--- src/rtl/minmax_job_scheduler.sv ---
// Round-robin scheduler that shares a single signed min/max search engine
// between N_REQ requesters. Each job streams a block of samples out of the
// shared sample RAM and reports the extreme values tagged with the owner id.
module minmax_job_scheduler #(
  parameter int N_REQ  = 4,
  parameter int WIDTH  = 32,
  parameter int ADDR_W = 10,
  parameter int LEN_W  = 11,
  parameter int ID_W   = $clog2(N_REQ)
) (
  input  logic                    clk,
  input  logic                    reset,
  input  logic [N_REQ-1:0]        req,
  input  logic [N_REQ*ADDR_W-1:0] req_base,
  input  logic [N_REQ*LEN_W-1:0]  req_len,
  output logic [N_REQ-1:0]        ack,
  output logic                    mem_rd_en,
  output logic [ADDR_W-1:0]       mem_addr,
  input  logic [WIDTH-1:0]        mem_rdata,
  output logic                    busy,
  output logic                    resp_valid,
  output logic [ID_W-1:0]         resp_id,
  output logic [WIDTH-1:0]        resp_min,
  output logic [WIDTH-1:0]        resp_max,
  output logic                    resp_empty
);

  typedef enum logic [1:0] {IDLE, ISSUE, DRAIN, DONE} state_t;

  state_t state, state_n;

  logic [ID_W-1:0]  ptr;
  logic [ID_W-1:0]  job_id;
  logic [LEN_W-1:0] remain, remain_n;

  logic             any_req;
  logic [ID_W-1:0]  pick_id;
  logic [ID_W-1:0]  cand_id;
  int               cand;
  logic [ADDR_W-1:0] pick_base;
  logic [LEN_W-1:0] pick_len;

  logic [N_REQ-1:0]  ack_n;
  logic              rd_en_n;
  logic [ADDR_W-1:0] addr_n;
  logic              resp_valid_n;
  logic              load_job;
  logic              finish_empty;
  logic              finish_data;

  logic                    valid_d;
  logic                    have_sample;
  logic signed [WIDTH-1:0] sample;
  logic signed [WIDTH-1:0] cur_min, cur_max;
  logic signed [WIDTH-1:0] nxt_min, nxt_max;

  assign sample    = mem_rdata;
  assign pick_base = req_base[pick_id*ADDR_W +: ADDR_W];
  assign pick_len  = req_len[pick_id*LEN_W +: LEN_W];

  // Round-robin arbiter: first requester at or after the pointer wins.
  always_comb begin
    any_req = 1'b0;
    pick_id = '0;
    cand    = 0;
    cand_id = '0;
    for (int i = 0; i < N_REQ; i++) begin
      cand = int'(ptr) + i;
      if (cand >= N_REQ) cand = cand - N_REQ;
      cand_id = ID_W'(cand);
      if (!any_req && req[cand_id]) begin
        any_req = 1'b1;
        pick_id = cand_id;
      end
    end
  end

  // Running signed min/max including the sample currently on the read bus.
  always_comb begin
    nxt_min = cur_min;
    nxt_max = cur_max;
    if (valid_d) begin
      if (!have_sample) begin
        nxt_min = sample;
        nxt_max = sample;
      end else begin
        if (sample < cur_min) nxt_min = sample;
        if (sample > cur_max) nxt_max = sample;
      end
    end
  end

  // Next-state logic and next values of the registered outputs.
  always_comb begin
    state_n      = state;
    ack_n        = '0;
    rd_en_n      = 1'b0;
    addr_n       = mem_addr;
    remain_n     = remain;
    resp_valid_n = 1'b0;
    load_job     = 1'b0;
    finish_empty = 1'b0;
    finish_data  = 1'b0;
    case (state)
      IDLE: begin
        if (any_req) begin
          load_job       = 1'b1;
          ack_n[pick_id] = 1'b1;
          if (pick_len != '0) begin
            state_n  = ISSUE;
            rd_en_n  = 1'b1;
            addr_n   = pick_base;
            remain_n = pick_len - LEN_W'(1);
          end else begin
            state_n      = DONE;
            resp_valid_n = 1'b1;
            finish_empty = 1'b1;
          end
        end
      end
      ISSUE: begin
        if (remain == '0) begin
          state_n = DRAIN;
        end else begin
          rd_en_n  = 1'b1;
          addr_n   = mem_addr + ADDR_W'(1);
          remain_n = remain - LEN_W'(1);
        end
      end
      DRAIN: begin
        state_n      = DONE;
        resp_valid_n = 1'b1;
        finish_data  = 1'b1;
      end
      DONE: begin
        state_n = IDLE;
      end
      default: state_n = IDLE;
    endcase
  end

  // State register.
  always_ff @(posedge clk) begin
    if (reset) state <= IDLE;
    else       state <= state_n;
  end

  // Handshake, read-port and sequencing registers.
  always_ff @(posedge clk) begin
    if (reset) begin
      ack        <= '0;
      mem_rd_en  <= 1'b0;
      mem_addr   <= '0;
      remain     <= '0;
      busy       <= 1'b0;
      resp_valid <= 1'b0;
      ptr        <= '0;
      job_id     <= '0;
    end else begin
      ack        <= ack_n;
      mem_rd_en  <= rd_en_n;
      mem_addr   <= addr_n;
      remain     <= remain_n;
      busy       <= (state_n != IDLE);
      resp_valid <= resp_valid_n;
      if (load_job) begin
        job_id <= pick_id;
        ptr    <= (pick_id == ID_W'(N_REQ - 1)) ? '0 : pick_id + ID_W'(1);
      end
    end
  end

  // Capture pipeline: read data is valid the cycle after each read strobe.
  always_ff @(posedge clk) begin
    if (reset) begin
      valid_d     <= 1'b0;
      have_sample <= 1'b0;
      cur_min     <= '0;
      cur_max     <= '0;
    end else begin
      valid_d <= mem_rd_en;
      if (load_job) begin
        have_sample <= 1'b0;
      end else if (valid_d) begin
        have_sample <= 1'b1;
        cur_min     <= nxt_min;
        cur_max     <= nxt_max;
      end
    end
  end

  // Result registers hold until the next completed job overwrites them.
  always_ff @(posedge clk) begin
    if (reset) begin
      resp_id    <= '0;
      resp_min   <= '0;
      resp_max   <= '0;
      resp_empty <= 1'b0;
    end else if (finish_empty) begin
      resp_id    <= pick_id;
      resp_min   <= '0;
      resp_max   <= '0;
      resp_empty <= 1'b1;
    end else if (finish_data) begin
      resp_id    <= job_id;
      resp_min   <= nxt_min;
      resp_max   <= nxt_max;
      resp_empty <= 1'b0;
    end
  end

endmodule

--- config.mk ---
export PLATFORM = ihp-sg13g2
export DESIGN_NAME = minmax_job_scheduler
export DESIGN_NICKNAME = d
export VERILOG_FILES = /design/src/rtl/minmax_job_scheduler.sv
export SDC_FILE = /design/constraint.sdc
export NUM_CORES = 1
export LEC_CHECK = 0
export BUFFER_PORTS_ARGS = -buffer_cell sg13g2_buf_4
export CELL_PAD_IN_SITES_DETAIL_PLACEMENT = 1
export CELL_PAD_IN_SITES_GLOBAL_PLACEMENT = 2
export CORE_ASPECT_RATIO = 1.4
export CORE_UTILIZATION = 40
export DETAILED_ROUTE_END_ITERATION = 10
export GPL_ROUTABILITY_DRIVEN = 1
export PLACE_DENSITY = 0.92
export SLEW_MARGIN = 10
export SYNTH_ARGS = -nofsm -noshare
export SYNTH_HDL_FRONTEND = slang
export SYNTH_SLANG_ARGS = --single-unit
--- constraint.sdc ---
create_clock -name clk -period 5.3 [get_ports clk]
set_clock_uncertainty 0.1 [all_clocks]
set_input_delay 0.795 -clock clk [delete_from_list [all_inputs] [get_ports clk]]
set_output_delay 0.795 -clock clk [all_outputs]
set_load 0.02 [all_outputs]
==> results_dict.tcl, run 1 <==
set metrics [dict create \
    power-per-cell-area_nw_per_um2 184 \
    dr_total_vias 9248 \
    period_needed_ns 3.22 \
    maximum_number_of_pins_on_one_net_before_global_route_repair 17 \
    holdPathStages 1 \
    synth_sequential_area_ratio_pct 43.0 \
    fp.dieArea_um2 64300 \
    violated_checks "max-fanout violations" \
    synthesized_netlist_cell_count 1184 \
    wl_um 46000 \
    synthDistinctLibCells 35 \
    total_count_of_max_transition_violations_in_the_final_report 0 \
    n_tap_cell 0 \
    routedWlPerCell_um 28.4 \
    route.detailed.drc 0 \
    fin_hold_ws_ns 0.191 \
    combinational_fraction_of_design_power_pct 25.2 \
    buffers_inserted_during_post_cts_setup_optimization 0 \
    critPathKind "primary input to flip-flop" \
    worst_min_delay_path_category "flip-flop to flip-flop" \
    setup_viol 0 \
    worst_ir_drop_vdd_mv 2.62 \
    io_buffer_count 205 \
    end_kind "flip-flop" \
    avg_inst_size_synth_um2 16.1 \
    main_flop_type_after_synthesis "sg13g2_dfrbpq_1" \
    fillerInstances 3196 \
    grt_antenna_before_repair 0 \
    power_leakage_nw 1380 \
    final-hold-violation-count 0 \
    outcome "finished with violations" \
    path_clk_slew_ns 0.03 \
    clock_root_buffer_master "sg13g2_buf_8" \
    p_seq_share_pct 45.4 \
    fin_crit_sh_pct 60.7 \
    place_congestion 0.605 \
    grt_pass1_wl_um 70500 \
    timing.fmax_mhz 311 \
    drt_iter0_drc 502 \
    start_util_pct 40.9 \
    detail_route.first_pass.iterations 5 \
    cts_tree "built" \
    unrepaired_setup_endpoints_after_global_routing "no" \
    placement_rows 67 \
    required_time_worst_endpoint_ns 5.45 \
    cts.sinks 167 \
    timing_worst_slew_pin_value_ns 0.562 \
    ctsLongestPathBuffers 3 \
    yosysWarnings 1 \
    ctsHtreeMaxLevel 5 \
    drive_gt1_share_pct 16.1 \
    via_per_inst 5.71 \
    worstSkewPairLatency_ns 0.38 \
    cts_inserted_buffers 49 \
    critical_path_peak_fanout 8 \
    ys_seq_elements 167 \
    grtUsageTotal_pct 9.52 \
    max-cap-violations 0 \
    worstSetupStartpointType "primary input" \
    global_route.overflow_total 0 \
    max_slew_margin_pct 77.6 \
    sw_frac_of_total_pct 24.5 \
    holdBufCountCts 0 \
    area_delta_synth_final_pct 28.7 \
    pins_over_their_fanout_limit 1 \
    die-width_um 219 \
    cp.arrival_ns 3.37 \
    antenna_cells 0 \
    p_int_mw 3.40 \
    syn_area_um2 19000 \
    clock_power_share_pct 29.4 \
    top_level_ports 206 \
    r2r_cells 14 \
    dpl.hpwl_um 37300 \
    dieHeight_um 293 \
    floorplan.core_area_um2 46600 \
    timing.setup.tns_ns 0 \
    layout.nets 1736 \
    grt_pass1_vias 9893 \
    count_of_nets_left_with_antenna_violations_after_detail_routing 0 \
    cts.repair.resized 0 \
    p_sw_mw 1.11 \
]
logic make-up (layout without fill, tap and decap cells):
group	after synthesis	count (layout)	synth area share, %
muxes	154	154	17.0
and+or+nand+nor	357	357	15.8
DFF	167	167	43.0
xor gates and xnor gates	20	20	1.52
other	1	167	0.0381
buffers and inverters	195	464	7.99
AOI/OAI and AO/OA	290	290	14.7
state kept, by name (all words and copies together) (netlist names):
signal,cells
cur_max,32
cur_min,32
resp_max,32
resp_min,32
remain,11
mem_addr,10
ack,4
job_id,2
ptr,2
resp_id,2
state,2
busy,1
have_sample,1
mem_rd_en,1
resp_empty,1
resp_valid,1
valid_d,1
per-layer routing:
layer | track usage (%) | up-vias | wire length, um | part of all wire (%)
Metal3 | 13.7 | 129 | 18800 | 41
Metal2 | 25.6 | 4184 | 26300 | 57
Metal1 | - | 4935 | - | -
Metal5 | 0 | - | 0 | 0
Metal4 | 0.123 | 0 | 836 | 1.8
layout make-up:
class,instances,area [um^2],share of cell area (%)
clock inverter,7,38.1,0.155
multi-input combinational,821,9340,38.1
tie,167,1210,4.94
sequential,167,8180,33.4
clock buffer,49,1500,6.14
inverter,114,621,2.53
timing repair buffer,294,3620,14.8
worst paths after layout:
check | from | to | slack, ns
max | req[3] | resp_max[5] | 2.08
max reg2reg | ptr[0] | resp_max[5] | 2.39
min reg2reg | mem_rd_en | valid_d | 0.19
min | mem_rd_en | valid_d | 0.19
Yosys cell counts (all sizes together), types with 22 or more instances:
library cell  number  area, um^2
buf               81         902
dfrbpq           167        8180
inv              114         621
mux4              22         838
nand2b            27         245
nand2             59         428
a21oi            126        1160
mux2             132        2400
nor2             141        1030
o21ai            117        1060
a22oi             23         250
nor2b             26         236
worst max-delay path: stages:
cell             delay, ns
sg13g2_buf_4          0.07
sg13g2_inv_1          0.06
sg13g2_a21o_1         0.13
sg13g2_a221oi_1       0.17
sg13g2_buf_1          0.25
sg13g2_mux4_1         0.36
sg13g2_nor4_2         0.23
sg13g2_nand4_1        0.35
sg13g2_and2_1         0.20
sg13g2_buf_1          0.17
sg13g2_buf_1          0.15
sg13g2_buf_1          0.15
sg13g2_buf_1          0.17
sg13g2_o21ai_1        0.07
sg13g2_a21oi_1        0.05
metrics by stage:
| stage | std cells | area [um^2] | power [mW] | utilization, % | setup slack [ns] |
|---|---|---|---|---|---|
| 4_1_cts | 1619 | 24500 | 4.54 | 52.7 | 2.08 |
| 3_5_place_dp | 1563 | 23000 | 3.20 | 49.3 | 1.69 |
| 3_3_place_gp | 1563 | 23000 | 3.18 | 49.3 | 1.78 |
| 2_1_floorplan | 1350 | 20300 | 2.85 | - | 2.74 |
| 6_report | 1619 | 24500 | 4.51 | 52.7 | 2.08 |
| 5_1_grt | 1619 | 24500 | 4.72 | 52.7 | 1.87 |
placed cells by master (no fill, tap or decap), types with 6 or more instances in the layout:
| cell | count |
|---|---|
| sg13g2_buf_1 | 89 |
| sg13g2_inv_1 | 121 |
| sg13g2_nand2_1 | 59 |
| sg13g2_dfrbpq_1 | 167 |
| sg13g2_xnor2_1 | 14 |
| sg13g2_a21oi_1 | 123 |
| sg13g2_xor2_1 | 6 |
| sg13g2_nor3_1 | 20 |
| sg13g2_nor4_1 | 13 |
| sg13g2_a21o_1 | 8 |
| sg13g2_buf_8 | 33 |
| sg13g2_nor2b_1 | 26 |
| sg13g2_and2_1 | 17 |
| sg13g2_tiehi | 167 |
| sg13g2_buf_16 | 16 |
| sg13g2_o21ai_1 | 117 |
| sg13g2_mux4_1 | 22 |
| sg13g2_a22oi_1 | 23 |
| sg13g2_mux2_1 | 132 |
| sg13g2_nand3_1 | 14 |
| sg13g2_buf_4 | 205 |
| sg13g2_nand4_1 | 13 |
| sg13g2_nor2_1 | 140 |
| sg13g2_or2_1 | 12 |
| sg13g2_nand2b_1 | 27 |
| sg13g2_a221oi_1 | 16 |
power by group through the flow:
stage / combinational (mW) / sequential (mW) / clock, mW
6_report: 1.14 / 2.05 / 1.32
5_1_grt: 1.24 / 2.06 / 1.41
4_1_cts: 1.15 / 2.05 / 1.35
3_5_place_dp: 1.14 / 2.06 / 0
3_3_place_gp: 1.12 / 2.06 / 0
2_1_floorplan: 0.767 / 2.08 / 0
Power figures use the tool's default switching activity.
==> run 2, diff against run 1 <==
- CORE_UTILIZATION: 40 -> 34
- PLACE_DENSITY: 0.92 -> 0.84
- clock period: 5.3 -> 2.8 ns (I/O delays scaled with it)
==> run 2 against run 1 <==
  * Sequential power rose by 89%
  * Critical path depth decreased by 3
  * Worst hold slack worse by 0.075 ns
  * The flow still finishes with violations (max-fanout violations)
  * Design area increased by 1.1%
  * Via count up 0.29%
  * Die area up 15%
  * Power rose by 91%
  * Clock power grew 91%
  * Combinational power increased by 95%
  * Sequential share of layout area shrank 0.37 points
  * Global-route usage shrank 1.1 points
  * Clock-buffer cell count unchanged
==> results_dict.tcl, run 2 (synthesis results as in run 1) <==
set metrics [dict create \
    outcome "finished with violations" \
    violated_checks "max-fanout violations" \
    dieHeight_um 315 \
    grt_pass1_wl_um 71300 \
    io_buffer_count 205 \
    critical_path_peak_fanout 8 \
    clock_root_buffer_master "sg13g2_buf_8" \
    top_level_ports 206 \
    cp.arrival_ns 2.58 \
    route.detailed.drc 0 \
    placement_rows 73 \
    fillerInstances 3820 \
    pins_over_their_fanout_limit 1 \
    max_slew_margin_pct 78.7 \
    buffers_inserted_during_post_cts_setup_optimization 0 \
    worstSkewPairLatency_ns 0.38 \
    worst_min_delay_path_category "primary input to flip-flop" \
    grt_pass1_vias 9971 \
    floorplan.core_area_um2 55100 \
    holdBufCountCts 0 \
    via_per_inst 5.67 \
    max-cap-violations 0 \
    cts_inserted_buffers 49 \
    layout_common_cells "sg13g2_buf_4, sg13g2_dfrbpq_1, sg13g2_tiehi, sg13g2_nor2_1, sg13g2_mux2_1" \
    n_tap_cell 0 \
    drt_iter0_drc 437 \
    critPathKind "flip-flop to flip-flop" \
    total_count_of_max_transition_violations_in_the_final_report 0 \
    power_leakage_nw 1910 \
    wl_um 47100 \
    power-per-cell-area_nw_per_um2 348 \
    path_clk_slew_ns 0.03 \
    detail_route.first_pass.iterations 4 \
    place_congestion 0.598 \
    worst_ir_drop_vdd_mv 5.78 \
    layout.nets 1754 \
    drive_gt1_share_pct 17.7 \
    end_kind "flip-flop" \
    ctsHtreeMaxLevel 5 \
    fp.dieArea_um2 74100 \
    timing.setup.tns_ns 0 \
    start_util_pct 34.6 \
    die-width_um 235 \
    timing_worst_slew_pin_value_ns 0.534 \
    fin_crit_sh_pct 86.8 \
    ctsLongestPathBuffers 3 \
    maximum_number_of_pins_on_one_net_before_global_route_repair 17 \
    cts.repair.resized 0 \
    dpl.hpwl_um 38500 \
    final-hold-violation-count 0 \
    final_common_cell "sg13g2_buf_4" \
    global_route.overflow_total 0 \
    fin_area_um2 24800 \
    cts_tree "built" \
    setup_viol 0 \
    routedWlPerCell_um 28.8 \
    finalPower_mw 8.62 \
    antenna_cells 0 \
    dr_total_vias 9275 \
    grt_antenna_before_repair 0 \
    unrepaired_setup_endpoints_after_global_routing "no" \
    cts.sinks 167 \
    grtUsageTotal_pct 8.40 \
    fin_hold_ws_ns 0.115 \
    area_delta_synth_final_pct 30.1 \
    worstSetupStartpointType "flip-flop" \
    post_dp_cell_area_um2 23200 \
    timing.fmax_mhz 412 \
    count_of_nets_left_with_antenna_violations_after_detail_routing 0 \
    period_needed_ns 2.43 \
    required_time_worst_endpoint_ns 2.95 \
]
[run 2: worst paths after layout]
| kind | startpoint | end | slack [ns] | depth (start not counted) |
|---|---|---|---|---|
| worst min register to register | mem_rd_en | valid_d | 0.18 | 1 |
| worst max-delay path | ptr[0] | resp_min[10] | 0.37 | 12 |
| worst max register to register | ptr[0] | resp_min[10] | 0.37 | 12 |
| worst min-delay path | reset | cur_min[28] | 0.12 | 2 |
[run 2: metrics by stage]
stage / setup WS [ns] / utilization (%) / cells
floorplan: 0.611 / - / 1350
global placement: 0.200 / 42.2 / 1581
detailed placement: 0.128 / 42.2 / 1581
CTS: 0.340 / 45.0 / 1637
global route: 0.134 / 45.0 / 1637
finish: 0.370 / 45.0 / 1637
[run 2: layout make-up]
cell class / count / area [um^2] / area share [%]
flip-flops and latches: 167 / 8180 / 33.0
clock buffers: 49 / 1500 / 6.07
repair buffers: 312 / 3890 / 15.7
inverters: 114 / 621 / 2.50
clock inverters: 7 / 38.1 / 0.154
tie cells: 167 / 1210 / 4.89
multi-input cells: 821 / 9340 / 37.7
[run 2: power breakdown]
group	total [mW]	internal, mW	switching, mW
sequential	3.87	3.69	0.180
combinational	2.22	1.09	1.13
clock	2.52	1.70	0.820
total	8.62	6.49	2.13
[run 2: critical path: stages, from the launching register on]
cell and delay (ns):
sg13g2_dfrbpq_1 0.24, sg13g2_nand2b_1 0.11, sg13g2_a21oi_1 0.08, sg13g2_a21oi_2 0.25
sg13g2_buf_4 0.23, sg13g2_mux4_1 0.26, sg13g2_nor3_1 0.20, sg13g2_nand4_1 0.21
sg13g2_and2_1 0.21, sg13g2_buf_1 0.12, sg13g2_buf_1 0.16, sg13g2_o21ai_1 0.08
sg13g2_a21oi_1 0.06
[run 2: routing by layer]
metal	global-route usage, %	routed length (um)	up-vias	part of all wire, %
Metal1	-	-	4986	-
Metal4	0.350	772	0	1.6
Metal3	12.2	19100	78	40
Metal2	22.0	27300	4211	58
Metal5	0	0	-	0
==> run 3, diff against run 2 <==
- BUFFER_PORTS_ARGS: -buffer_cell sg13g2_buf_4 -> -buffer_cell sg13g2_buf_2
==> run 3 against run 2 <==
  * The flow still finishes with violations (max-fanout violations)
  * Clock power about the same
  * Global-route usage is essentially flat
  * Fmax up 4.1%
  * Sequential power about the same
  * Final cell count grew 0.61%
  * Setup slack improved by 0.096 ns
  * Via count grew 0.35%
  * Register-to-register slack gained 0.096 ns
  * Combinational power is 4% lower
  * Highest routed layer unchanged
  * Design area down 3.9%
  * Clock-buffer cell count did not move
==> results_dict.tcl, run 3 (synthesis results as in run 1) <==
set metrics [dict create \
    timing_worst_slew_pin_value_ns 0.409 \
    buffers_inserted_during_post_cts_setup_optimization 0 \
    cts_tree "built" \
    period_needed_ns 2.33 \
    wl_um 46800 \
    top_level_ports 206 \
    holdPathStages 2 \
    worst_min_delay_path_category "primary input to flip-flop" \
    final-hold-violation-count 0 \
    share_of_the_core_filled_with_cells_in_the_final_layout_pct 43.2 \
    worstSkewPairLatency_ns 0.39 \
    end_kind "flip-flop" \
    dieHeight_um 315 \
    drive_gt1_share_pct 17.4 \
    worst_ir_drop_vdd_mv 6.46 \
    area_delta_synth_final_pct 25.0 \
    holdBufCountCts 0 \
    dpl.hpwl_um 38300 \
    fp.dieArea_um2 74100 \
    drt_iter0_drc 390 \
    grt_pass1_wl_um 71400 \
    io_buffer_count 205 \
    antenna_cells 0 \
    max-cap-violations 0 \
    placement_rows 73 \
    grt_antenna_before_repair 0 \
    maximum_number_of_pins_on_one_net_before_global_route_repair 17 \
    path_clk_slew_ns 0.03 \
    power_leakage_nw 1930 \
    clock_root_buffer_master "sg13g2_buf_8" \
    final_common_cell "sg13g2_buf_2" \
    route.detailed.drc 0 \
    cts.repair.resized 0 \
    layout_common_cells "sg13g2_buf_2, sg13g2_dfrbpq_1, sg13g2_tiehi, sg13g2_nor2_1, sg13g2_mux2_1" \
    layout.nets 1764 \
    max_slew_margin_pct 83.7 \
    detailroute.wirelength.metal4_um 552 \
    count_of_nets_left_with_antenna_violations_after_detail_routing 0 \
    global_route.overflow_total 0 \
    fillerInstances 3922 \
    cts.sinks 167 \
    setup_viol 0 \
    critical_path_peak_fanout 8 \
    die-width_um 235 \
    unrepaired_setup_endpoints_after_global_routing "no" \
    timing.fmax_mhz 429 \
    outcome "finished with violations" \
    critPathKind "flip-flop to flip-flop" \
    violated_checks "max-fanout violations" \
    dr_total_vias 9307 \
    ctsHtreeMaxLevel 5 \
    power-per-cell-area_nw_per_um2 357 \
    multi_input_area_um2 9340 \
    ctsLongestPathBuffers 3 \
    n_tap_cell 0 \
    grt_pass1_vias 10149 \
    detail_route.first_pass.iterations 4 \
    routedWlPerCell_um 28.4 \
    start_util_pct 34.6 \
    required_time_worst_endpoint_ns 2.97 \
    total_count_of_max_transition_violations_in_the_final_report 0 \
    grtUsageTotal_pct 8.42 \
    cts_inserted_buffers 49 \
    worstSetupStartpointType "flip-flop" \
    timing.setup.tns_ns 0 \
    fin_crit_sh_pct 83.3 \
    seq_area_um2 8180 \
    route.layer.metal2.wl_um 27200 \
    place_congestion 0.595 \
    pins_over_their_fanout_limit 1 \
    r2r_cells 13 \
    via_per_inst 5.65 \
    floorplan.core_area_um2 55100 \
    cp.arrival_ns 2.50 \
    detail_route_metal3_wl_um 19000 \
]
## run 3: cell types whose count changed in the layout (fill, tap and decap cells not counted), sizes merged
cell	previous run	this run
buf	361	371
## run 3: per-stage QoR
stage                     worst slack (ns)  power, mW  cells  hold WS [ns]  instance area (um^2)
final                                0.466       8.51   1647         0.109                 23800
after global routing                 0.251       8.93   1647        0.0700                 23800
after CTS                            0.437       8.59   1647        0.0765                 23800
after detailed placement             0.174       6.04   1591         0.186                 22300
after global placement               0.163       5.99   1591         0.187                 22300
after floorplan                      0.611       5.39   1350         0.177                 20300
## run 3: power by group
part           internal [mW]  switching, mW
Sequential              3.69          0.169
Clock                   1.70          0.813
Combinational          0.997           1.13
Total                   6.39           2.11
## run 3: final timing paths
path / slack [ns] / end / startpoint
max: 0.47 / remain[10] / ptr[0]
min: 0.11 / cur_min[24] / reset
max reg2reg: 0.47 / remain[10] / ptr[0]
min reg2reg: 0.19 / valid_d / mem_rd_en
## run 3: routing by layer
metal	up-vias	part of all wire [%]	GRT usage (%)
Metal4	0	1.2	0
Metal5	-	0	0
Metal1	4994	-	-
Metal3	66	41	12.4
Metal2	4247	58	22.3
## run 3: worst max-delay path: stages, from the launching register on
cell,delay (ns)
sg13g2_dfrbpq_1,0.22
sg13g2_nor2b_1,0.06
sg13g2_a21o_1,0.11
sg13g2_a221oi_1,0.14
sg13g2_buf_4,0.16
sg13g2_buf_8,0.10
sg13g2_mux4_1,0.25
sg13g2_buf_1,0.13
sg13g2_or4_1,0.24
sg13g2_a221oi_1,0.18
sg13g2_buf_1,0.18
sg13g2_and3_2,0.18
sg13g2_o21ai_1,0.06
sg13g2_a21o_1,0.11
## run 3: cell type report
type | count | area share (%)
inverter | 114 | 2.61
timing repair buffer | 322 | 12.2
multi-input combinational | 821 | 39.2
tie | 167 | 5.09
clock buffer | 49 | 6.32
clock inverter | 7 | 0.160
sequential | 167 | 34.4
